This design was run with a modified .lib file in place of the original IHP SG13G2 PDK's. Gate delays, capacitances and power were changed (see the excerpt below), so these are not the results of the original IHP SG13G2. The PDK's .lef, .gds and wire RC files are unchanged.

--- config.mk ---
export PLATFORM = ihp-sg13g2
export DESIGN_NAME = t5_fetch
export DESIGN_NICKNAME = d
export VERILOG_FILES = /design/src/rtl/t5_fetch.sv
export SDC_FILE = /design/constraint.sdc
export NUM_CORES = 1
export LEC_CHECK = 0
export BUFFER_PORTS_ARGS = -buffer_cell sg13g2_buf_2
export CORE_MARGIN = 20
export CORE_UTILIZATION = 45
export DETAILED_ROUTE_END_ITERATION = 12
export GPL_TIMING_DRIVEN = 1
export LIB_FILES = /design/modified/sg13g2_stdcell_typ_1p20V_25C.lib
export PLACE_DENSITY = 0.74
export SLEW_MARGIN = 20
export SYNTH_ARGS = -nofsm -noshare
export SYNTH_HDL_FRONTEND = slang
export SYNTH_SLANG_ARGS = --single-unit
--- constraint.sdc ---
create_clock -name sys_clk -period 4.9 [get_ports sys_clk]
set_input_delay 0.49 -clock sys_clk [delete_from_list [all_inputs] [get_ports sys_clk]]
set_output_delay 0.49 -clock sys_clk [all_outputs]
set_load 0.01 [all_outputs]
--- src/rtl/t5_fetch.sv ---
// t5_fetch: multi-hart instruction fetch unit for the t5 barrel core.
// Round-robin issue over enabled harts onto a Wishbone classic I-port, one
// tagged instruction delivered per ack, per-hart redirects kill stale fetches.
// Optional bus-error support (iwb_err/ferr, hart parking) is built when
// T5_FETCH_BUSERR_EN is defined; the default build has no error path.
module t5_fetch #(
  parameter int              XLEN         = 32,
  parameter int              HLEN         = 2,
  parameter logic [XLEN-1:0] RESET_VEC    = 32'h0000_0000,
  parameter logic [XLEN-1:0] RESET_STRIDE = 32'h0000_0100
) (
  input  logic                   sys_clk,
  input  logic                   sys_rst,
  input  logic                   sys_ena,
  input  logic [(1<<HLEN)-1:0]   hart_ena,
  input  logic                   xbra,
  input  logic [HLEN-1:0]        xhart,
  input  logic [XLEN-1:0]        xbpc,
  output logic [29:0]            iwb_adr,
  output logic                   iwb_stb,
  output logic                   iwb_wre,
  output logic [3:0]             iwb_sel,
  input  logic                   iwb_ack,
  input  logic [31:0]            iwb_dat,
`ifdef T5_FETCH_BUSERR_EN
  input  logic                   iwb_err,
  output logic                   ferr,
`endif
  output logic                   fvld,
  output logic [31:0]            finst,
  output logic [XLEN-1:0]        fpc,
  output logic [HLEN-1:0]        fhart
);

  localparam int HARTS = 1 << HLEN;

  typedef enum logic {S_IDLE = 1'b0, S_BUSY = 1'b1} state_t;

  state_t          r_state;
  logic [XLEN-1:0] r_pc     [HARTS];
  logic [XLEN-1:0] w_pc_nxt [HARTS];
  logic [XLEN-1:2] r_adr;     // word address of the in-flight fetch
  logic [HLEN-1:0] r_cur;     // hart owning the in-flight fetch
  logic [HLEN-1:0] r_ptr;     // last issued hart (round-robin origin)
  logic            r_kill;    // in-flight fetch was redirected, drop it
  logic            r_fvld;
  logic [31:0]     r_finst;
  logic [XLEN-1:0] r_fpc;
  logic [HLEN-1:0] r_fhart;

  logic            w_busy, w_done, w_xcur, w_stale, w_ack_ok, w_any, w_issue;
  logic [HLEN-1:0] w_sel;
  logic [HARTS-1:0] w_park_nxt, w_elig;
  logic [XLEN-1:0] w_tgt;

  assign w_busy   = (r_state == S_BUSY);
  assign w_xcur   = xbra && (xhart == r_cur);
  // A redirect of the current hart in the completing cycle counts as a kill.
  assign w_stale  = r_kill || w_xcur;
  assign w_ack_ok = w_busy && iwb_ack && !w_stale;
  assign w_tgt    = xbpc & ~XLEN'(3);

`ifdef T5_FETCH_BUSERR_EN
  logic [HARTS-1:0] r_park;
  logic             r_ferr;
  logic             w_err_hit;

  assign w_done    = w_busy && (iwb_ack || iwb_err);
  assign w_err_hit = w_busy && iwb_err && !iwb_ack && !w_stale;
  assign ferr      = r_ferr;

  // Park a faulting hart; a redirect to it releases the park (redirect wins).
  always_comb begin
    w_park_nxt = r_park;
    for (int h = 0; h < HARTS; h++) begin
      if (w_err_hit && r_cur == HLEN'(h)) w_park_nxt[h] = 1'b1;
      if (xbra && xhart == HLEN'(h))      w_park_nxt[h] = 1'b0;
    end
  end

  // Park bits and the bus-error pulse.
  always_ff @(posedge sys_clk or negedge sys_rst) begin
    if (!sys_rst) begin
      r_park <= '0;
      r_ferr <= 1'b0;
    end else begin
      r_park <= w_park_nxt;
      r_ferr <= w_err_hit;
    end
  end
`else
  assign w_done     = w_busy && iwb_ack;
  assign w_park_nxt = '0;
`endif

  assign w_elig = hart_ena & ~w_park_nxt;

  // Next PC per hart: +4 on a good ack, redirect target overrides.
  always_comb begin
    for (int h = 0; h < HARTS; h++) begin
      w_pc_nxt[h] = r_pc[h];
      if (w_ack_ok && r_cur == HLEN'(h)) w_pc_nxt[h] = r_pc[h] + XLEN'(4);
      if (xbra && xhart == HLEN'(h))     w_pc_nxt[h] = w_tgt;
    end
  end

  // Round-robin pick: nearest eligible hart after r_ptr; r_ptr itself is last.
  always_comb begin
    w_sel = r_ptr;
    w_any = |w_elig;
    for (int i = HARTS; i >= 1; i--) begin
      if (w_elig[r_ptr + HLEN'(i)]) w_sel = r_ptr + HLEN'(i);
    end
  end

  assign w_issue = sys_ena && w_any && (!w_busy || w_done);

  // Per-hart program counters.
  always_ff @(posedge sys_clk or negedge sys_rst) begin
    if (!sys_rst) begin
      for (int h = 0; h < HARTS; h++) r_pc[h] <= RESET_VEC + XLEN'(h) * RESET_STRIDE;
    end else begin
      for (int h = 0; h < HARTS; h++) r_pc[h] <= w_pc_nxt[h];
    end
  end

  // Issue FSM plus registered delivery of completed fetches.
  always_ff @(posedge sys_clk or negedge sys_rst) begin
    if (!sys_rst) begin
      r_state <= S_IDLE;
      r_adr   <= '0;
      r_cur   <= '0;
      r_ptr   <= HLEN'(HARTS - 1);
      r_kill  <= 1'b0;
      r_fvld  <= 1'b0;
      r_finst <= '0;
      r_fpc   <= '0;
      r_fhart <= '0;
    end else begin
      r_fvld <= 1'b0;
      if (w_done) begin
        r_fvld  <= w_ack_ok;
        r_finst <= iwb_dat;
        r_fpc   <= {r_adr, 2'b00};
        r_fhart <= r_cur;
        r_kill  <= 1'b0;
      end else if (w_busy && w_xcur) begin
        r_kill  <= 1'b1;
      end
      if (w_issue) begin
        r_state <= S_BUSY;
        r_cur   <= w_sel;
        r_ptr   <= w_sel;
        r_adr   <= w_pc_nxt[w_sel][XLEN-1:2];
        r_kill  <= 1'b0;
      end else if (w_done) begin
        r_state <= S_IDLE;
      end
    end
  end

  assign iwb_stb = w_busy;
  assign iwb_adr = r_adr[31:2];
  assign iwb_wre = 1'b0;
  assign iwb_sel = 4'hF;
  assign fvld    = r_fvld;
  assign finst   = r_finst;
  assign fpc     = r_fpc;
  assign fhart   = r_fhart;

endmodule

--- ihp-sg13g2_excerpts/config.mk ---
# From ihp-sg13g2/config.mk (excerpt)
# The design's config.mk overrides what is set with ?=.
export DONT_USE_CELLS += \
sg13g2_lgcp_1 \
sg13g2_sighold \
sg13g2_slgcp_1 \
sg13g2_dfrbp_2
export CORE_MARGIN ?= 17.5
export PLACE_DENSITY ?= 0.65
export MIN_ROUTING_LAYER    ?= Metal2
export MAX_ROUTING_LAYER    ?= Metal5
--- ihp-sg13g2_excerpts/tech.lef ---
# From ihp-sg13g2/lef/sg13g2_tech.lef (excerpt)
LAYER Metal1
  TYPE ROUTING ;
  DIRECTION HORIZONTAL ;
  PITCH 0.42 ;
  WIDTH 0.16 ;
END Metal1
LAYER Metal2
  TYPE ROUTING ;
  DIRECTION VERTICAL ;
  PITCH 0.48 ;
  WIDTH 0.20 ;
END Metal2
LAYER Metal3
  TYPE ROUTING ;
  DIRECTION HORIZONTAL ;
  PITCH 0.42 ;
  WIDTH 0.20 ;
END Metal3
LAYER Metal4
  TYPE ROUTING ;
  DIRECTION VERTICAL ;
  PITCH 0.48 ;
  WIDTH 0.20 ;
END Metal4
LAYER Metal5
  TYPE ROUTING ;
  DIRECTION HORIZONTAL ;
  PITCH 0.42 ;
  WIDTH 0.20 ;
END Metal5
# From ihp-sg13g2/lef/sg13g2_stdcell.lef (excerpt)
SITE CoreSite
  CLASS CORE ;
  SIZE 0.48 BY 3.78 ;
END CoreSite
--- ihp-sg13g2_excerpts/setRC.tcl ---
# From ihp-sg13g2/setRC.tcl (excerpt)
# kohm/um and pF/um, for estimates until the routed wires are extracted.
set_layer_rc -layer Metal2 -resistance 2.53519E-03 -capacitance 1.69121E-04
set_layer_rc -layer Metal3 -resistance 1.54329E-03 -capacitance 1.82832E-04
set_layer_rc -layer Metal4 -resistance 6.31424E-04 -capacitance 1.66454E-04
set_layer_rc -layer Metal5 -resistance 6.84051E-04 -capacitance 8.57431E-05
set_wire_rc -signal -resistance 2.07259E-03 -capacitance 1.73072E-04
set_wire_rc -clock -resistance 2.48603E-03 -capacitance 1.44812E-04
--- ihp-sg13g2_excerpts/modified/cells.lib ---
/* modified .lib: these are not the original PDK's values */
/* An excerpt, not the whole library; the values are the modified ones that the flow read. Cells:
   for some kinds of gate, the type with the most total area after synthesis (run 1). It also covers
   part of the worst setup path after synthesis (run 1). Some of that path's arcs have their delay
   table, with only the index points near the path's slews and loads. Where several tables fit an
   arc's edges, the slowest sets its delay; tables that set no delay on this path are left out.
   Further tables are examples, with their first few index points only. Other cells, attributes and
   tables are omitted. */
/* /design/modified/sg13g2_stdcell_typ_1p20V_25C.lib (modified) */
library (sg13g2_stdcell_typ_1p20V_25C) {
  delay_model : table_lookup;
  capacitive_load_unit (1,pf);
  leakage_power_unit : "1pW";
  time_unit : "1ns";
  voltage_unit : "1V";
  nom_voltage : 1.2;
  power_lut_template (POWER_7x7ds1) {
    variable_1 : input_transition_time;
    variable_2 : total_output_net_capacitance;
  }
  lu_table_template (TIMING_DELAY_7x7ds1) {
    variable_1 : input_net_transition;
    variable_2 : total_output_net_capacitance;
  }
  power_lut_template (passive_POWER_7x1ds1) {
    variable_1 : input_transition_time;
  }
  cell (sg13g2_a21oi_1) {
    area : 9.072;
    cell_leakage_power : 183.163;
    pin (Y) {
      direction : "output";
      function : "!((A1*A2)+B1)";
    }
    pin (A1) {
      direction : "input";
      capacitance : 0.0030742;
    }
    pin (A2) {
      direction : "input";
      capacitance : 0.00311048;
    }
    pin (B1) {
      direction : "input";
      capacitance : 0.00293586;
    }
  }
  cell (sg13g2_a221oi_1) {
    area : 14.5152;
    pin (Y) {
      direction : "output";
      function : "!((A1*A2)+(B1*B2)+C1)";
      timing () {
        related_pin : "B2";
        timing_sense : negative_unate;
        timing_type : combinational;
        when : "(A1 * !A2 * B1 * !C1)";
        cell_rise (TIMING_DELAY_7x7ds1) {
          index_1 ("0.0186, 0.0966, 0.174");
          index_2 ("0.001, 0.0234");
          values ( \
            "0.183545, 0.524799", \
            "0.233017, 0.577279", \
            "0.269306, 0.623023" \
          );
        }
      }
    }
    pin (A1) {
      direction : "input";
      capacitance : 0.00302588;
    }
    pin (A2) {
      direction : "input";
      capacitance : 0.00306252;
    }
    pin (B1) {
      direction : "input";
      capacitance : 0.00298302;
    }
    pin (B2) {
      direction : "input";
      capacitance : 0.003081;
    }
    pin (C1) {
      direction : "input";
      capacitance : 0.00291302;
    }
  }
  cell (sg13g2_and2_1) {
    area : 9.072;
    cell_leakage_power : 191.278;
    pin (X) {
      direction : "output";
      function : "(A*B)";
    }
    pin (A) {
      direction : "input";
      capacitance : 0.00287309;
    }
    pin (B) {
      direction : "input";
      capacitance : 0.00286582;
    }
  }
  cell (sg13g2_and3_1) {
    area : 12.7008;
    pin (X) {
      direction : "output";
      function : "(A*B*C)";
      timing () {
        related_pin : "C";
        timing_sense : positive_unate;
        timing_type : combinational;
        cell_fall (TIMING_DELAY_7x7ds1) {
          index_1 ("0.0186, 0.0966");
          index_2 ("0.001, 0.0234, 0.039");
          values ( \
            "0.075346, 0.139311, 0.177852", \
            "0.117282, 0.18203, 0.220721" \
          );
        }
      }
    }
    pin (A) {
      direction : "input";
      capacitance : 0.00286536;
    }
    pin (B) {
      direction : "input";
      capacitance : 0.00284128;
    }
    pin (C) {
      direction : "input";
      capacitance : 0.0028504;
    }
  }
  cell (sg13g2_buf_1) {
    area : 7.2576;
    cell_leakage_power : 125.761;
    pin (X) {
      direction : "output";
      function : "A";
    }
    pin (A) {
      direction : "input";
      capacitance : 0.0024671;
    }
  }
  cell (sg13g2_buf_8) {
    area : 23.5872;
    pin (X) {
      direction : "output";
      function : "A";
      timing () {
        related_pin : "A";
        timing_sense : positive_unate;
        timing_type : combinational;
        cell_fall (TIMING_DELAY_7x7ds1) {
          index_1 ("0.0186, 0.0966");
          index_2 ("0.001, 0.1872");
          values ( \
            "0.0857355, 0.174874", \
            "0.136269, 0.227053" \
          );
        }
      }
    }
    pin (A) {
      direction : "input";
      capacitance : 0.0093367;
    }
  }
  cell (sg13g2_dfrbpq_1) {
    area : 48.9888;
    cell_leakage_power : 571.778;
    pin (Q) {
      direction : "output";
      function : "IQ";
      timing () {
        related_pin : "CLK";
        timing_sense : non_unate;
        timing_type : rising_edge;
        cell_rise (TIMING_DELAY_7x7ds1) {
          index_1 ("0.0186, 0.0966");
          index_2 ("0.001, 0.0234, 0.039");
          values ( \
            "0.167254, 0.237065, 0.283413", \
            "0.207455, 0.277881, 0.324353" \
          );
        }
      }
    }
    pin (CLK) {
      direction : "input";
      capacitance : 0.00351749;
      internal_power () {
        rise_power (passive_POWER_7x1ds1) {
          index_1 ("0.0186, 0.0966");
          values ( \
            "0.00916884, 0.00884821" \
          );
        }
      }
    }
    pin (D) {
      direction : "input";
      capacitance : 0.00180292;
    }
    pin (RESET_B) {
      direction : "input";
      capacitance : 0.00646006;
    }
    ff (IQ,IQN) {
      clear : "RESET_B'";
      clocked_on : "CLK";
      next_state : "D";
    }
  }
  cell (sg13g2_inv_1) {
    area : 5.4432;
    cell_leakage_power : 98.285;
    pin (Y) {
      direction : "output";
      function : "!(A)";
      timing () {
        related_pin : "A";
        timing_sense : negative_unate;
        timing_type : combinational;
        cell_rise (TIMING_DELAY_7x7ds1) {
          index_1 ("0.0186, 0.0966, 0.174");
          index_2 ("0.001, 0.0234, 0.039");
          values ( \
            "0.0228268, 0.0942356, 0.142232", \
            "0.0442151, 0.141391, 0.1913", \
            "0.0548998, 0.178743, 0.234473" \
          );
        }
      }
    }
    pin (A) {
      direction : "input";
      capacitance : 0.00398576;
    }
  }
  cell (sg13g2_mux2_1) {
    area : 18.144;
    cell_leakage_power : 339.948;
    pin (X) {
      direction : "output";
      function : "(!S*A0)+(S*A1)";
      timing () {
        related_pin : "A0";
        timing_sense : positive_unate;
        timing_type : combinational;
        cell_rise (TIMING_DELAY_7x7ds1) {
          index_1 ("0.0186, 0.0966, 0.174");
          index_2 ("0.001, 0.0234");
          values ( \
            "0.102647, 0.1944", \
            "0.148788, 0.240974", \
            "0.180187, 0.273533" \
          );
        }
      }
      internal_power () {
        related_pin : "S";
        rise_power (POWER_7x7ds1) {
          index_1 ("0.0186, 0.0966");
          index_2 ("0.001, 0.0234");
          values ( \
            "0.00517376, 0.0053907", \
            "0.0051217, 0.00532764" \
          );
        }
      }
    }
    pin (A0) {
      direction : "input";
      capacitance : 0.00336447;
    }
    pin (A1) {
      direction : "input";
      capacitance : 0.00349038;
    }
    pin (S) {
      direction : "input";
      capacitance : 0.00611088;
    }
  }
  cell (sg13g2_nand2_1) {
    area : 7.2576;
    cell_leakage_power : 111.306;
    pin (Y) {
      direction : "output";
      function : "!(A*B)";
    }
    pin (A) {
      direction : "input";
      capacitance : 0.00288593;
    }
    pin (B) {
      direction : "input";
      capacitance : 0.00297812;
    }
  }
  cell (sg13g2_nand3_1) {
    area : 9.072;
    pin (Y) {
      direction : "output";
      function : "!(A*B*C)";
      timing () {
        related_pin : "B";
        timing_sense : negative_unate;
        timing_type : combinational;
        cell_fall (TIMING_DELAY_7x7ds1) {
          index_1 ("0.0966, 0.174");
          index_2 ("0.001, 0.0234");
          values ( \
            "0.0959541, 0.269909", \
            "0.116689, 0.308079" \
          );
        }
      }
    }
    pin (A) {
      direction : "input";
      capacitance : 0.00287977;
    }
    pin (B) {
      direction : "input";
      capacitance : 0.00300949;
    }
    pin (C) {
      direction : "input";
      capacitance : 0.00297917;
    }
  }
  cell (sg13g2_nor2_1) {
    area : 7.2576;
    cell_leakage_power : 141.799;
    pin (Y) {
      direction : "output";
      function : "!(A+B)";
      internal_power () {
        related_pin : "B";
        rise_power (POWER_7x7ds1) {
          index_1 ("0.0186, 0.0966");
          index_2 ("0.001, 0.0234, 0.039");
          values ( \
            "0.00145998, 0.00173305, 0.00173469", \
            "0.00140546, 0.0015675, 0.00159072" \
          );
        }
      }
    }
    pin (A) {
      direction : "input";
      capacitance : 0.00398329;
    }
    pin (B) {
      direction : "input";
      capacitance : 0.00382397;
    }
  }
  cell (sg13g2_nor4_1) {
    area : 10.8864;
    pin (Y) {
      direction : "output";
      function : "!(A+B+C+D)";
      timing () {
        related_pin : "A";
        timing_sense : negative_unate;
        timing_type : combinational;
        cell_rise (TIMING_DELAY_7x7ds1) {
          index_1 ("0.0186, 0.0966");
          index_2 ("0.001, 0.0234, 0.039");
          values ( \
            "0.127457, 0.420862, 0.622567", \
            "0.155277, 0.44954, 0.651756" \
          );
        }
      }
    }
    pin (A) {
      direction : "input";
      capacitance : 0.00391264;
    }
    pin (B) {
      direction : "input";
      capacitance : 0.00393393;
    }
    pin (C) {
      direction : "input";
      capacitance : 0.00389375;
    }
    pin (D) {
      direction : "input";
      capacitance : 0.00371069;
    }
  }
  cell (sg13g2_o21ai_1) {
    area : 9.072;
    cell_leakage_power : 176.03;
    pin (Y) {
      direction : "output";
      function : "!((A1+A2)*B1)";
      timing () {
        related_pin : "A2";
        timing_sense : negative_unate;
        timing_type : combinational;
        cell_fall (TIMING_DELAY_7x7ds1) {
          index_1 ("0.0966, 0.174, 0.3294");
          index_2 ("0.001, 0.0234, 0.039");
          values ( \
            "0.0713248, 0.192365, 0.266483", \
            "0.0858093, 0.225323, 0.302955", \
            "0.102944, 0.278398, 0.365377" \
          );
        }
      }
    }
    pin (A1) {
      direction : "input";
      capacitance : 0.00333783;
    }
    pin (A2) {
      direction : "input";
      capacitance : 0.00330719;
    }
    pin (B1) {
      direction : "input";
      capacitance : 0.00317753;
    }
  }
  cell (sg13g2_or3_1) {
    area : 12.7008;
    cell_leakage_power : 135.335;
    pin (X) {
      direction : "output";
      function : "(A+B+C)";
      timing () {
        related_pin : "A";
        timing_sense : positive_unate;
        timing_type : combinational;
        cell_rise (TIMING_DELAY_7x7ds1) {
          index_1 ("0.0186, 0.0966, 0.174");
          index_2 ("0.001, 0.0234, 0.039");
          values ( \
            "0.0806955, 0.165246, 0.219884", \
            "0.131802, 0.216846, 0.271434", \
            "0.166549, 0.252958, 0.307497" \
          );
        }
      }
    }
    pin (A) {
      direction : "input";
      capacitance : 0.00285365;
    }
    pin (B) {
      direction : "input";
      capacitance : 0.00278039;
    }
    pin (C) {
      direction : "input";
      capacitance : 0.00264339;
    }
  }
  cell (sg13g2_tiehi) {
    area : 7.2576;
    cell_leakage_power : 110.906;
    pin (L_HI) {
      direction : "output";
      function : "1";
    }
  }
  cell (sg13g2_xnor2_1) {
    area : 14.5152;
    cell_leakage_power : 288.255;
    pin (Y) {
      direction : "output";
      function : "!(A^B)";
    }
    pin (A) {
      direction : "input";
      capacitance : 0.00640884;
    }
    pin (B) {
      direction : "input";
      capacitance : 0.00580067;
    }
  }
  cell (sg13g2_xor2_1) {
    area : 14.5152;
    pin (X) {
      direction : "output";
      function : "(A^B)";
      timing () {
        related_pin : "B";
        timing_sense : non_unate;
        timing_type : combinational;
        cell_rise (TIMING_DELAY_7x7ds1) {
          index_1 ("0.0186, 0.0966, 0.174");
          index_2 ("0.001, 0.0234, 0.039");
          values ( \
            "0.0619726, 0.225234, 0.336157", \
            "0.0943511, 0.264817, 0.376288", \
            "0.112872, 0.298204, 0.411057" \
          );
        }
      }
    }
    pin (A) {
      direction : "input";
      capacitance : 0.00654961;
    }
    pin (B) {
      direction : "input";
      capacitance : 0.0058546;
    }
  }
}
(results with the modified .lib)
# == Word-level counts from Yosys, hierarchy flattened ==
# Index checks and enable logic that the tools add are counted.
# totals
regBits,229
# classes
order_cmp,4
eq_ne,7
add_sub_neg,7
reduce_logical,23
mux,26
bitwise_logic,1
# ops
cell,n
$mux 32,10
$add 32x3->32 const B,4
$bmux 32 s2,1
$logic_and 1x1->1,14
$lt 2x3->1 const B,3
$mux 1,9
$eq 2x2->1 const B,4
$bmux 1 s2,3
$mux 2,3
$add 2x2->2 const B,2
$eq 2x1->1 const B,2
$logic_not 2->1,2
$reduce_or 4->1,1
$ge 3x3->1 const B,1
$not 2->3,1
$reduce_bool 3->1,1
$add 2x1->2 const B,1
$eq 2x2->1,1
$logic_not 1->1,2
$logic_or 1x1->1,2
$reduce_bool 2->1,1

# == Depth between registers and ports, before layout ==
# Gate-level depths: netlist (run 1).
# logic_depth
word_depth,11
ltp_mapped,12

# == Least setup slack after synthesis (run 1) ==
# No wires, ideal clock.
# synth_timing
path_type,input port to flip-flop
start,input xhart[1]
end,"register r_adr, in the netlist iwb_adr[19]"
required_ns,4.759
setup_time_ns,0.141
setup_slack_ns,2.558
stages,11
path_buffers,3
arrival_ns,2.201
cell_sequence,buf_8 > xnor2_1 > and3_1 > buf_4 > nor4_1 > buf_2 > nand3_1 > xor2_1 > nand2_1 > a221oi_1 > o21ai_1
# synth_via
elab_chain_len,11
word_cells_on_any_way,28
classes_between,eq/ne (4); mux (11); reduce/logical (13)
# synth_rtl
item,line,source
from (decl),17,"input logic [HLEN-1:0] xhart,"
$eq 2x2->1,57,assign w_xcur = xbra && (xhart == r_cur);
$logic_and 1x1->1,57,
$logic_or 1x1->1,59,assign w_stale = r_kill || w_xcur;
$logic_not 1->1,60,assign w_ack_ok = w_busy && iwb_ack && !w_stale;
$logic_and 1x1->1,60,
$logic_and 1x1->1,102,if (w_ack_ok && r_cur == HLEN'(h)) w_pc_nxt[h] = r_pc[h] + XLEN'(4);
$mux 32,102,
$mux 32,103,if (xbra && xhart == HLEN'(h)) w_pc_nxt[h] = w_tgt;
$bmux 32 s2 (*),154,r_adr <= w_pc_nxt[w_sel][XLEN-1:2];
$mux 32 (implied by the code) (*) (2 in a row),154,
to (signal assigned),154,
to (decl),42,logic [XLEN-1:2] r_adr;
# Every way passes the cells marked *; elsewhere a longest branch is shown, timed or not. The select of a mux whose other input is x is not followed.
# A chain may end at the register's enable or synchronous reset.

# == The excerpt's cells in the synthesized netlist (run 1) ==
# synth_cell_usage
cell_type,n,total_area_um2
dfrbpq_1,221,10826.5
mux2_1,79,1433.4
nor2_1,130,943.5
a21oi_1,93,843.7
nand2_1,112,812.9
xnor2_1,55,798.3
xor2_1,55,798.3
nand3_1,67,607.8
buf_1,77,558.8
o21ai_1,56,508.0
and2_1,35,317.5
nor4_1,25,272.2
a221oi_1,18,261.3
inv_1,36,196.0
and3_1,11,139.7
or3_1,7,88.9
buf_8,3,70.8
tiehi,1,7.3
other types (18),203,2196.3
all cells,1284,21681.1

# == Cell delays on the worst setup path before layout (run 1) ==
# No wires, ideal clock.
# synth_launch
path_type,input port to flip-flop
port_arrival_ns,0.4900
# synth_arcs
cell_type,arc,edge_in_out,input_slew_ns,fanout,load_pF,cell_delay_ns,out_arrival_ns
buf_8,A->X,fall->fall,0.0000,9,0.0328,0.0888,0.5788
xnor2_1,A->Y,fall->fall,0.0370,2,0.0056,0.1226,0.7014
and3_1,C->X,fall->fall,0.0678,1,0.0039,0.1100,0.8114
buf_4,A->X,fall->fall,0.0283,8,0.0328,0.1212,0.9327
nor4_1,A->Y,fall->rise,0.0540,4,0.0122,0.2877,1.2204
buf_2,A->X,rise->rise,0.2999,10,0.0335,0.2722,1.4926
nand3_1,B->Y,rise->fall,0.1149,1,0.0058,0.1387,1.6313
xor2_1,B->X,fall->rise,0.1010,2,0.0062,0.1356,1.7669
nand2_1,B->Y,rise->fall,0.1013,1,0.0030,0.0848,1.8518
a221oi_1,B2->Y,fall->rise,0.0720,1,0.0035,0.2556,2.1074
o21ai_1,A2->Y,rise->fall,0.1973,1,0.0018,0.0937,2.2010
# synth_path_end
arrival_ns,2.2010
required_ns,4.7594
setup_slack_ns,2.5583

(results with the modified .lib)
==> run summary, run 1 <==
TIMING
----------------------------------------------------------------------------------------
Unrepaired setup endpoints after global routing                                    false
Worst setup skew after layout                                                 0.01414 ns
Final total negative setup slack                                                    0 ns
Achievable frequency                                                           283.3 MHz
Portion of the clock cycle consumed by the worst path in the final layout         72.04%
Pins over their fanout limit                                                           0
Final Hold Vio Count                                                                   0
Number of slew-limit violations in the final report                                    0
Number of failing setup endpoints in the final timing report                           0
Worst slew slack as a fraction of its limit                                       64.11%
Worst Tran Pin Value                                                           0.9000 ns
Shortest clock period the worst path allows after layout                        3.530 ns

CRITICAL PATH
----------------------------------------------------------------------------------------
Maximum fanout along the worst path                                                    8
Worst path required time                                                         5.21 ns
Arr. time, crit path                                                             3.84 ns
Buffering stage count on the worst path with inverters included                        2
Critical setup path kind                                                    flip-flop to flip-flop
Kind of start point of the critical path                                       flip-flop
Highest cell delay on the worst timing path                                      0.78 ns
Crit-path slowest cell                                                            nor4_1
Cell-by-cell listing of the critical path                                   buf_1 -> nor2_1 -> nand3_1 -> nor4_1 -> buf_1 -> nand3_1 -> xor2_1 -> a21oi_1 -> a22oi_1 -> o21ai_1
Family of cells with the greatest summed delay on the critical path         simple AND/OR/NAND/NOR gates
Critical Path Sink Type                                                        flip-flop

PLACED DESIGN
----------------------------------------------------------------------------------------
Detailed placer's ending HPWL                                                   42.36 mm
Final weighted congestion of routability-driven global placement                  0.5578
Number of placed cells counting well taps                                           1481
Port Buffers                                                                         168

ROUTING
----------------------------------------------------------------------------------------
Average wire per cell in the routed design                                  34.78 microns
Residual antenna-violating net count after detailed routing                            0
Routed wl Metal4                                                                2.732 mm
Routed length on Metal2                                                         25.93 mm
Post-route DRC                                                                         0
Pre-Repair DR Iteration Count                                                          5
Metal3 wire length                                                              23.91 mm
Post-DR vias/cell                                                                  6.894
Via count                                                                          10450
DRT iter0 DRCs                                                                       759
Post-Route WL                                                                   52.69 mm

POWER AND IR DROP
----------------------------------------------------------------------------------------
Power density of the placed cells                                           217.0 mW/mm^2
Worst VDD drop                                                                0.002325 V
Leak pwr                                                                         2764 nW

HOLD PATH
----------------------------------------------------------------------------------------
Path category of the worst min-delay check                                  input port to flip-flop

SYNTHESIS
----------------------------------------------------------------------------------------
Top cells by area in the synthesized netlist                                dfrbpq_1 (50%), mux2_1 (6.6%), nor2_1 (4.4%)
Synth Cell Area                                                             0.02168 sq mm
Post-synthesis cell type with the largest combined area                         dfrbpq_1
Yosys Warn Count                                                                       1
Post-synth top area share                                                         49.94%
Post-synthesis sequential area ratio                                              49.94%
Number of standard cells after synthesis                                            1284
Unique cell type count in the Yosys netlist                                           36
Flip-flop and latch count after synthesis                                            221
Average size of a mapped cell                                                16.89 sq um

FINAL LAYOUT
----------------------------------------------------------------------------------------
Final core utilization                                                            52.47%
Area added between synthesis and finish                                           14.13%
Non-filler instance count after layout                                              1515
Proportion of layout cells with a drive suffix above 1                            14.13%
Number of nets in the layout                                                        1591
Number of fill cells                                                                2582
Total inserted antenna cells                                                           0

GRT
----------------------------------------------------------------------------------------
Global router's overall resource usage                                            9.946%
Initial antenna violation count                                                        0
Global-route wire length before repair                                          77.15 mm
GRT overflow                                                                           0
Vias in the first global route                                                     10200
Pin count of the biggest net entering global routing                                   9

CLOCK TREE
----------------------------------------------------------------------------------------
Number of buffers inserted during clock tree synthesis                                33
CTS tree                                                                            done
Clock sink count                                                                     221
Clk buf depth                                                                          3
CTS-repair resized insts                                                               0
Number of hold-repair buffers added at the cts stage                                   0
Setup Fix Bufs, Post-CTS                                                               0
Worst-skew pair later-pin latency                                                0.45 ns
Root buffer cell                                                                   buf_8
CTS clock-pin slew for the worst setup and hold paths                            0.04 ns
Number of H-tree levels                                                                2

FLOORPLAN
----------------------------------------------------------------------------------------
I/O pin count                                                                        178
Initial core utilization                                                          45.98%
Die width                                                                   259.5 microns
Total core area                                                             0.04716 sq mm
Vertical die dimension                                                      259.5 microns
Number of well taps                                                                    0
Overall die area                                                            0.06734 sq mm
Row cnt                                                                               57

FLOW RUN
----------------------------------------------------------------------------------------
Number of violations of the max-capacitance limit                                      0

STATUS
----------------------------------------------------------------------------------------
Result of the run                                                           finished, final reports clean

cell type report:
class / count / area (sq um) / area share, %
sequential: 221 / 10830 / 43.75
multi-input combinational: 930 / 9863 / 39.86
clock buffer: 34 / 1412 / 5.705
tie: 7 / 50.80 / 0.2053
timing repair buffer: 287 / 2397 / 9.686
inverter: 36 / 196.0 / 0.7919
per-layer routing:
layer	vias up	share of wire (%)	global-route usage, %
Metal1	5087	-	-
Metal2	4944	49	23.83
Metal3	400	45	16.14
Metal4	14	5.2	0.6702
Metal5	-	0.23	0
cells by family (layout without fill, tap and decap cells):
logic type / Yosys count / after routing / share of synthesized area, %
buf+inv: 131 / 357 / 4.511
xor+xnor: 110 / 110 / 7.364
mux: 80 / 80 / 6.787
simple gates: 536 / 536 / 21.94
other cells: 2 / 7 / 0.06695
flops: 221 / 221 / 49.94
compound gates: 204 / 204 / 9.393
registers in the layout, indices dropped and copies added (netlist names):
signal,flops
fhart,2
finst,32
fpc,30
fvld,1
iwb_adr,30
iwb_stb,1
r_cur,2
r_kill,1
r_pc,120
r_ptr,2
placed cells by master (no fill, tap or decap), drive strengths merged, types with 44 or more instances in the layout:
master,netlist,routed
dfrbpq,221,221
nor2,131,131
mux2,79,79
nand3,67,67
o21ai,56,56
a21oi,94,94
buf,95,321
nand4,44,44
xnor2,55,55
nand2,112,112
xor2,55,55
metrics by stage:
step	hold WS, ns	power (W)	setup slack, ns	cell area [sq um]
after floorplan	0.3233	0.003369	2.558	21720
after global placement	0.3072	0.003894	1.522	23330
after detailed placement	0.3111	0.003938	1.467	23330
after CTS	0.2633	0.005359	1.383	24740
after global routing	0.2450	0.005572	1.028	24740
final	0.2867	0.005369	1.370	24740
tightest hold or removal path: stages:
cell and delay (ns):
buf_2 0.08, inv_1 0.05, o21ai_1 0.08
power breakdown:
group	switching, W	internal [W]
logic	0.000737	0.000402
clock network	0.000584	0.000844
registers	0.000264	0.00253
total	0.00159	0.00378
synth_stat cells:
cell type  number
buf_4           3
nand3b_1       11
a22oi_1        26
o21ai_1        56
or3_1           7
nand4_1        44
nand2b_1       24
inv_1          36
tielo           1
and2_1         35
nand3_1        67
buf_1          77
a221oi_1       18
buf_8           3
nor3_1         33
a21oi_1        93
mux4_1          1
xor2_1         55
or2_1           8
nor3_2          2
nand2_1       112
xnor2_1        55
dfrbpq_1      221
nor2b_1        14
mux2_1         79
a21o_1         10
a21oi_2         1
nor4_2          3
and3_1         11
nor2_2          1
nor2_1        130
or4_1           2
and4_1          7
nor4_1         25
buf_2          12
tiehi           1
path summary, 6_finish.rpt:
kind / slack (ns) / endpoint / from / depth (start not counted)
setup / recovery: 1.37 / iwb_adr[16]$_DFFE_PN0P_ / r_cur[1]$_DFFE_PN0P_ / 10
hold / removal: 0.29 / iwb_stb$_DFFE_PN0P_ / sys_ena / 3
setup reg to reg: 1.37 / iwb_adr[16]$_DFFE_PN0P_ / r_cur[1]$_DFFE_PN0P_ / 10
hold reg to reg: 0.32 / fpc[30]$_DFFE_PN0P_ / fpc[30]$_DFFE_PN0P_ / 2
max in group asynchronous: 2.96 / r_pc[39]$_DFF_PN0_ / sys_rst / 5
min in group asynchronous: 0.38 / fpc[26]$_DFFE_PN0P_ / sys_rst / 1
(Power assumes the default switching activity.)
==> run 2, diff against run 1 <==
==> constraint.sdc (replaced) <==
create_clock -name sys_clk -period 3.4 [get_ports sys_clk]
set_input_delay 0.34 -clock sys_clk [delete_from_list [all_inputs] [get_ports sys_clk]]
set_output_delay 0.34 -clock sys_clk [all_outputs]
set_load 0.01 [all_outputs]
(results with the modified .lib)
==> run summary, run 2 (synthesis results as in run 1) <==
FINAL LAYOUT
----------------------------------------------------------------------------------------
Most common library cell in the layout ignoring fill and taps                   dfrbpq_1
Area added between synthesis and finish                                           15.13%
Top register by number of flip-flops                                                r_pc
Leading cell types in the layout, fill and taps excluded                    dfrbpq_1 (221), buf_2 (173), buf_1 (144)
Total inserted antenna cells                                                           0   unchanged
Number of flip-flops under the largest register name                                 120   unchanged
Proportion of layout cells with a drive suffix above 1                            13.85%   -0.27 points
Number of nets in the layout                                                        1621   +1.9%

ROUTING
----------------------------------------------------------------------------------------
Post-DR vias/cell                                                                  6.950   +0.80%
Via count                                                                          10740   +2.8%
Pre-Repair DR Iteration Count                                                          5   unchanged
Post-Route WL                                                                   54.81 mm   +4.0%
Post-route DRC                                                                         0   unchanged
Average wire per cell in the routed design                                  35.47 microns   +2.0%
DRT iter0 DRCs                                                                       809   +6.6%
Residual antenna-violating net count after detailed routing                            0   unchanged

FLOORPLAN
----------------------------------------------------------------------------------------
Row cnt                                                                               57   unchanged
Die width                                                                   259.5 microns   unchanged
Initial core utilization                                                          45.98%   unchanged
I/O pin count                                                                        178   unchanged
Vertical die dimension                                                      259.5 microns   unchanged
Overall die area                                                            0.06734 sq mm   unchanged
Number of well taps                                                                    0   unchanged
Total core area                                                             0.04716 sq mm   unchanged

TIMING
----------------------------------------------------------------------------------------
Shortest clock period the worst path allows after layout                        2.998 ns   -0.5320 ns
Pins over their fanout limit                                                           0   unchanged
Final Hold Vio Count                                                                   0   unchanged
Achievable frequency                                                           333.5 MHz   +18%
Portion of the clock cycle consumed by the worst path in the final layout         88.18%   +16 points
Worst Tran Pin Value                                                           0.6153 ns   -0.2847 ns
Worst setup margin                                                             0.4018 ns   -0.9680 ns
Worst slew slack as a fraction of its limit                                       75.46%   +11 points
Worst setup skew after layout                                                 0.02278 ns   +0.008637 ns
Final total negative setup slack                                                    0 ns   unchanged
Number of slew-limit violations in the final report                                    0   unchanged
Number of failing setup endpoints in the final timing report                           0   unchanged
Unrepaired setup endpoints after global routing                                    false

FLOW RUN
----------------------------------------------------------------------------------------
Number of violations of the max-capacitance limit                                      0   unchanged

HOLD PATH
----------------------------------------------------------------------------------------
Path category of the worst min-delay check                                  input port to flip-flop
Worst hold path startpoint                                                       sys_ena
Hold Path Stages                                                                       3   unchanged
Worst Hold Endpoint                                                         iwb_stb$_DFFE_PN0P_

CLOCK TREE
----------------------------------------------------------------------------------------
Worst-skew pair later-pin latency                                                0.46 ns   about the same
CTS tree                                                                            done
Number of hold-repair buffers added at the cts stage                                   0   unchanged
CTS clock-pin slew for the worst setup and hold paths                            0.04 ns   about the same
Clock sink count                                                                     221   unchanged
Root buffer cell                                                                   buf_8
Number of buffers inserted during clock tree synthesis                                33   unchanged
Number of H-tree levels                                                                2   unchanged
Setup Fix Bufs, Post-CTS                                                               0   unchanged
Clk buf depth                                                                          3   unchanged
CTS-repair resized insts                                                               0   unchanged

POWER AND IR DROP
----------------------------------------------------------------------------------------
Relative contribution of sequential cells to total power                           52.2%   about the same
Leak pwr                                                                         2734 nW   -1.1%
Portion of total power attributed to the clock network                             26.5%   about the same
Design internal power                                                         0.005455 W   +44%
Worst VDD drop                                                                0.003485 V   +50%
Power density of the placed cells                                           310.3 mW/mm^2   +43%
Switching power of the nets                                                   0.002288 W   +44%
Comb pwr share                                                                     21.2%   about the same
Proportion of total power due to net switching                                    29.53%   about the same

CRITICAL PATH
----------------------------------------------------------------------------------------
Kind of start point of the critical path                                       flip-flop
Critical Path Sink Type                                                        flip-flop
Reg-to-reg startpoint                                                       r_pc[104]$_DFF_PN0_
Critical setup path kind                                                    flip-flop to flip-flop
Worst Reg-to-Reg Cells                                                                 9   -1
Setup slack on the worst flop-to-flop path                                       0.40 ns   -0.97 ns
Arr. time, crit path                                                             3.27 ns   -0.57 ns
Worst path required time                                                         3.67 ns   -1.54 ns
Endpoint of the worst-slack reg-to-reg timing path                          iwb_adr[24]$_DFFE_PN0P_
Maximum fanout along the worst path                                                    7   -1

GRT
----------------------------------------------------------------------------------------
Global router's overall resource usage                                            10.42%   +0.48 points
GRT overflow                                                                           0   unchanged
Pin count of the biggest net entering global routing                                   9   unchanged
Vias in the first global route                                                     10510   +3.1%
Initial antenna violation count                                                        0   unchanged
Global-route wire length before repair                                          80.68 mm   +4.6%

STATUS
----------------------------------------------------------------------------------------
Result of the run                                                           finished, final reports clean

PLACED DESIGN
----------------------------------------------------------------------------------------
Worst Setup Slack post-DPL                                                     0.5085 ns   -0.9581 ns
Detailed placer's ending HPWL                                                   44.10 mm   +4.1%
Final weighted congestion of routability-driven global placement                  0.5515   -1.1%
Port Buffers                                                                         168   unchanged

## run 2: cell types whose count changed in the layout (fill, tap and decap cells not counted), sizes merged
cell and delta:
buf +30
## run 2: worst max path at each step
stage | depth (start not counted) | from | to
after floorplan | 11 | xhart[1] | iwb_adr[19]$_DFFE_PN0P_
after global placement | 11 | xhart[0] | iwb_adr[18]$_DFFE_PN0P_
after detailed placement | 11 | iwb_ack | iwb_adr[18]$_DFFE_PN0P_
after CTS | 9 | r_pc[104]$_DFF_PN0_ | iwb_adr[24]$_DFFE_PN0P_
after global routing | 9 | r_pc[104]$_DFF_PN0_ | iwb_adr[24]$_DFFE_PN0P_
final | 9 | r_pc[104]$_DFF_PN0_ | iwb_adr[24]$_DFFE_PN0P_
## run 2: power groups by stage
stage / Clock, W / Combinational (W) / Sequential [W]
floorplan: 0 / 0.000827 / 0.00403
global placement: 0 / 0.00159 / 0.00404
detailed placement: 0 / 0.00161 / 0.00408
CTS: 0.00205 / 0.00164 / 0.00405
global route: 0.00214 / 0.00180 / 0.00411
finish: 0.00206 / 0.00164 / 0.00405
## run 2: metrics by stage
stage	total power, W	hold WS, ns	instances	util [%]	instance area [sq um]
after floorplan	0.004855	0.3233	1289	-	21720
after global placement	0.005629	0.3074	1511	49.94	23550
after detailed placement	0.005692	0.3166	1511	49.94	23550
after CTS	0.007733	0.1083	1545	52.93	24960
after global routing	0.008052	0.09893	1545	52.93	24960
final	0.007746	0.1313	1545	52.93	24960
## run 2: critical path: stages (launching register included)
cell	delay, ns
dfrbpq_1	0.25
and3_1	0.22
nand4_1	0.41
nor4_1	0.33
buf_1	0.35
nand4_1	0.30
xor2_1	0.19
nand2_1	0.10
a221oi_1	0.46
nand3_1	0.20
## run 2: layer usage
layer   wire [microns]  up-vias  share of wire [%]  GRT usage [%]
Metal5             222        -               0.41         0.1013
Metal2           26850     5095                 49          25.54
Metal1               -     5147                  -              -
Metal3           24580      476                 45          16.70
Metal4            3155       19                5.8         0.3000
## run 2: layout make-up
| type | instances | area, sq um |
|---|---|---|
| Fill cell | 2577 | 22200 |
| Tie cell | 7 | 50.80 |
| Sequential cell | 221 | 10830 |
| Timing Repair Buffer | 317 | 2615 |
| Clock buffer | 34 | 1412 |
| Inverter | 36 | 196.0 |
| Multi-Input combinational cell | 930 | 9863 |
==> run 3, diff against run 2 <==
==> constraint.sdc (replaced) <==
create_clock -name sys_clk -period 3.4 [get_ports sys_clk]
set_input_delay 0.17 -clock sys_clk [delete_from_list [all_inputs] [get_ports sys_clk]]
set_output_delay 0.17 -clock sys_clk [all_outputs]
set_load 0.01 [all_outputs]
(results with the modified .lib)
==> run summary, run 3 (synthesis results as in run 1) <==
CLOCK TREE
----------------------------------------------------------------------------------------
Root buffer cell                                                                   buf_8
CTS clock-pin slew for the worst setup and hold paths                            0.04 ns   about the same
Number of buffers inserted during clock tree synthesis                                33   unchanged
Number of H-tree levels                                                                2   unchanged
Worst-skew pair later-pin latency                                                0.46 ns   about the same
CTS-repair resized insts                                                               0   unchanged
CTS tree                                                                            done
Clock sink count                                                                     221   unchanged
Clk buf depth                                                                          3   unchanged

CRITICAL PATH
----------------------------------------------------------------------------------------
Number of cells on the critical path                                                  11   +2
Family of cells with the greatest summed delay on the critical path         simple AND/OR/NAND/NOR gates
Reg-to-reg startpoint                                                       r_cur[1]$_DFFE_PN0P_
Buffering stage count on the worst path with inverters included                        3   +2
Crit-path slowest cell                                                           nand3_1
Maximum fanout along the worst path                                                    8   +1
Critical setup path kind                                                    flip-flop to flip-flop
Setup slack on the worst flop-to-flop path                                       0.40 ns   about the same
Worst Reg-to-Reg Cells                                                                11   +2
Endpoint of the worst-slack reg-to-reg timing path                          iwb_adr[19]$_DFFE_PN0P_
Critical Path Sink Type                                                        flip-flop
Arr. time, crit path                                                             3.31 ns   +0.04 ns
Highest cell delay on the worst timing path                                      0.48 ns   +0.02 ns
Worst setup path end                                                        iwb_adr[19]$_DFFE_PN0P_
Worst path required time                                                         3.71 ns   +0.04 ns
Kind of start point of the critical path                                       flip-flop
CP startpoint                                                               r_cur[1]$_DFFE_PN0P_
Cell-by-cell listing of the critical path                                   buf_1 -> xnor2_1 -> nand3_1 -> nand4_1 -> buf_2 -> buf_1 -> nor2_1 -> xnor2_1 -> a21oi_1 -> a221oi_1 -> o21ai_1

FINAL LAYOUT
----------------------------------------------------------------------------------------
Register area                                                               0.01083 sq mm   unchanged
Number of nets in the layout                                                        1649   +1.7%
Area used by multi-input combinational logic                                0.009863 sq mm   unchanged
Top register by number of flip-flops                                                r_pc
Area added between synthesis and finish                                           17.51%
Leading cell types in the layout, fill and taps excluded                    dfrbpq_1 (221), buf_2 (180), buf_1 (132)
Number of fill cells                                                                2501   -2.9%
Proportion of layout cells with a drive suffix above 1                            14.05%   +0.20 points
Total inserted antenna cells                                                           0   unchanged
Most common library cell in the layout ignoring fill and taps                   dfrbpq_1
Final core utilization                                                            54.02%   +1.1 points
Number of flip-flops under the largest register name                                 120   unchanged

TIMING
----------------------------------------------------------------------------------------
Shortest clock period the worst path allows after layout                        3.004 ns   +0.006129 ns
Unrepaired setup endpoints after global routing                                    false
Worst Tran Pin Value                                                           0.5768 ns   -0.03849 ns
Worst slew slack as a fraction of its limit                                       76.99%   +1.5 points
Worst slack on hold paths                                                     0.03881 ns   -0.09248 ns
Portion of the clock cycle consumed by the worst path in the final layout         88.36%   +0.18 points
Final Hold Vio Count                                                                   0   unchanged
Achievable frequency                                                           332.9 MHz   -0.20%
Final total negative setup slack                                                    0 ns   unchanged
Number of failing setup endpoints in the final timing report                           0   unchanged
Number of slew-limit violations in the final report                                    0   unchanged
Pins over their fanout limit                                                           0   unchanged
Worst setup skew after layout                                                 0.01729 ns   -0.005482 ns

GRT
----------------------------------------------------------------------------------------
Global router's overall resource usage                                            10.61%   +0.18 points
Vias in the first global route                                                     10630   +1.1%
Initial antenna violation count                                                        0   unchanged
Global-route wire length before repair                                          82.00 mm   +1.6%
Pin count of the biggest net entering global routing                                   9   unchanged
GRT overflow                                                                           0   unchanged

POWER AND IR DROP
----------------------------------------------------------------------------------------
Switching power of the nets                                                   0.002313 W   +1.1%
Power density of the placed cells                                           305.8 mW/mm^2   -1.4%
Proportion of total power due to net switching                                    29.68%   +0.15 points
Leak pwr                                                                         2705 nW   -1.1%
Worst VDD drop                                                                0.005781 V   +66%
Relative contribution of sequential cells to total power                           52.0%   -0.2 points
Portion of total power attributed to the clock network                             26.4%   about the same
Comb pwr share                                                                     21.6%   +0.4 points
Design internal power                                                         0.005476 W   +0.38%

FLOORPLAN
----------------------------------------------------------------------------------------
Initial core utilization                                                          45.98%   unchanged
I/O pin count                                                                        178   unchanged
Die width                                                                   259.5 microns   unchanged
Number of well taps                                                                    0   unchanged
Row cnt                                                                               57   unchanged
Vertical die dimension                                                      259.5 microns   unchanged
Overall die area                                                            0.06734 sq mm   unchanged
Total core area                                                             0.04716 sq mm   unchanged

STATUS
----------------------------------------------------------------------------------------
Result of the run                                                           finished, final reports clean

ROUTING
----------------------------------------------------------------------------------------
Average wire per cell in the routed design                                  35.52 microns   +0.12%
DRT iter0 DRCs                                                                       772   -4.6%
Residual antenna-violating net count after detailed routing                            0   unchanged
Routed length on Metal2                                                         27.15 mm   +1.1%
Pre-Repair DR Iteration Count                                                          5   unchanged
Post-Route WL                                                                   55.87 mm   +1.9%
Via count                                                                          10880   +1.4%
Metal3 wire length                                                              25.03 mm   +1.8%
Post-DR vias/cell                                                                  6.918   -0.45%
Post-route DRC                                                                         0   unchanged
Routed wl Metal4                                                                3.430 mm   +8.7%

FLOW RUN
----------------------------------------------------------------------------------------
Number of violations of the max-capacitance limit                                      0   unchanged

HOLD PATH
----------------------------------------------------------------------------------------
Path category of the worst min-delay check                                  input port to flip-flop

PLACED DESIGN
----------------------------------------------------------------------------------------
Final weighted congestion of routability-driven global placement                  0.5591   +1.4%
Detailed placer's ending HPWL                                                   43.75 mm   -0.78%
Port Buffers                                                                         168   unchanged

==> run 3: worst min-delay path by stage <==
stage | startpoint | to | slack, ns | depth (start not counted)
2_1_floorplan | sys_rst | fhart[0]$_DFFE_PN0P_ | 0.27 | 0
5_1_grt | xbpc[21] | r_pc[21]$_DFF_PN0_ | 0.01 | 3
3_3_place_gp | fhart[0]$_DFFE_PN0P_ | fhart[0]$_DFFE_PN0P_ | 0.31 | 2
6_report | xbpc[9] | r_pc[105]$_DFF_PN0_ | 0.04 | 3
3_5_place_dp | fpc[9]$_DFFE_PN0P_ | fpc[9]$_DFFE_PN0P_ | 0.31 | 2
4_1_cts | iwb_dat[1] | finst[1]$_DFFE_PN0P_ | 0.004 | 2
==> run 3: final cells by class <==
cell class | count | area share, %
Timing Repair Buffer | 345 | 12.28
Clock buffer | 34 | 5.541
Multi-Input combinational cell | 930 | 38.71
Sequential cell | 221 | 42.49
Tie cell | 7 | 0.1994
Inverter | 36 | 0.7691
==> run 3: layer usage <==
| metal | share of wire, % | GRT usage [%] | up-vias |
|---|---|---|---|
| Metal1 | - | - | 5206 |
| Metal3 | 45 | 17.02 | 481 |
| Metal5 | 0.46 | 0.1165 | - |
| Metal2 | 49 | 25.59 | 5176 |
| Metal4 | 6.1 | 0.6446 | 19 |
==> run 3: repair_timing <==
item / 4_1_cts / 5_1_grt
endpoints found under the hold margin: 31 / 2
hold buffers: 31 / 2
setup buffers: 0 / 0
==> run 3: through the flow <==
step / setup WS, ns / cells / power [W] / instance area, sq um
floorplan: 1.324 / 1289 / 0.004855 / 21720
global placement: 0.5499 / 1506 / 0.005637 / 23530
detailed placement: 0.5057 / 1506 / 0.005696 / 23530
CTS: 0.4805 / 1571 / 0.007748 / 25450
global route: 0.1784 / 1573 / 0.008086 / 25480
finish: 0.3957 / 1573 / 0.007791 / 25480
==> run 3: tightest hold or removal path: stages <==
cell and delay, ns:
buf_2 0.14, nand2_1 0.07, o21ai_1 0.07
==> run 3: power by group through the flow <==
| stage | combinational (W) | sequential (W) | clock (W) |
|---|---|---|---|
| 2_1_floorplan | 0.000827 | 0.00403 | 0 |
| 3_3_place_gp | 0.00160 | 0.00404 | 0 |
| 3_5_place_dp | 0.00162 | 0.00407 | 0 |
| 4_1_cts | 0.00166 | 0.00404 | 0.00204 |
| 5_1_grt | 0.00184 | 0.00411 | 0.00214 |
| 6_report | 0.00168 | 0.00405 | 0.00205 |
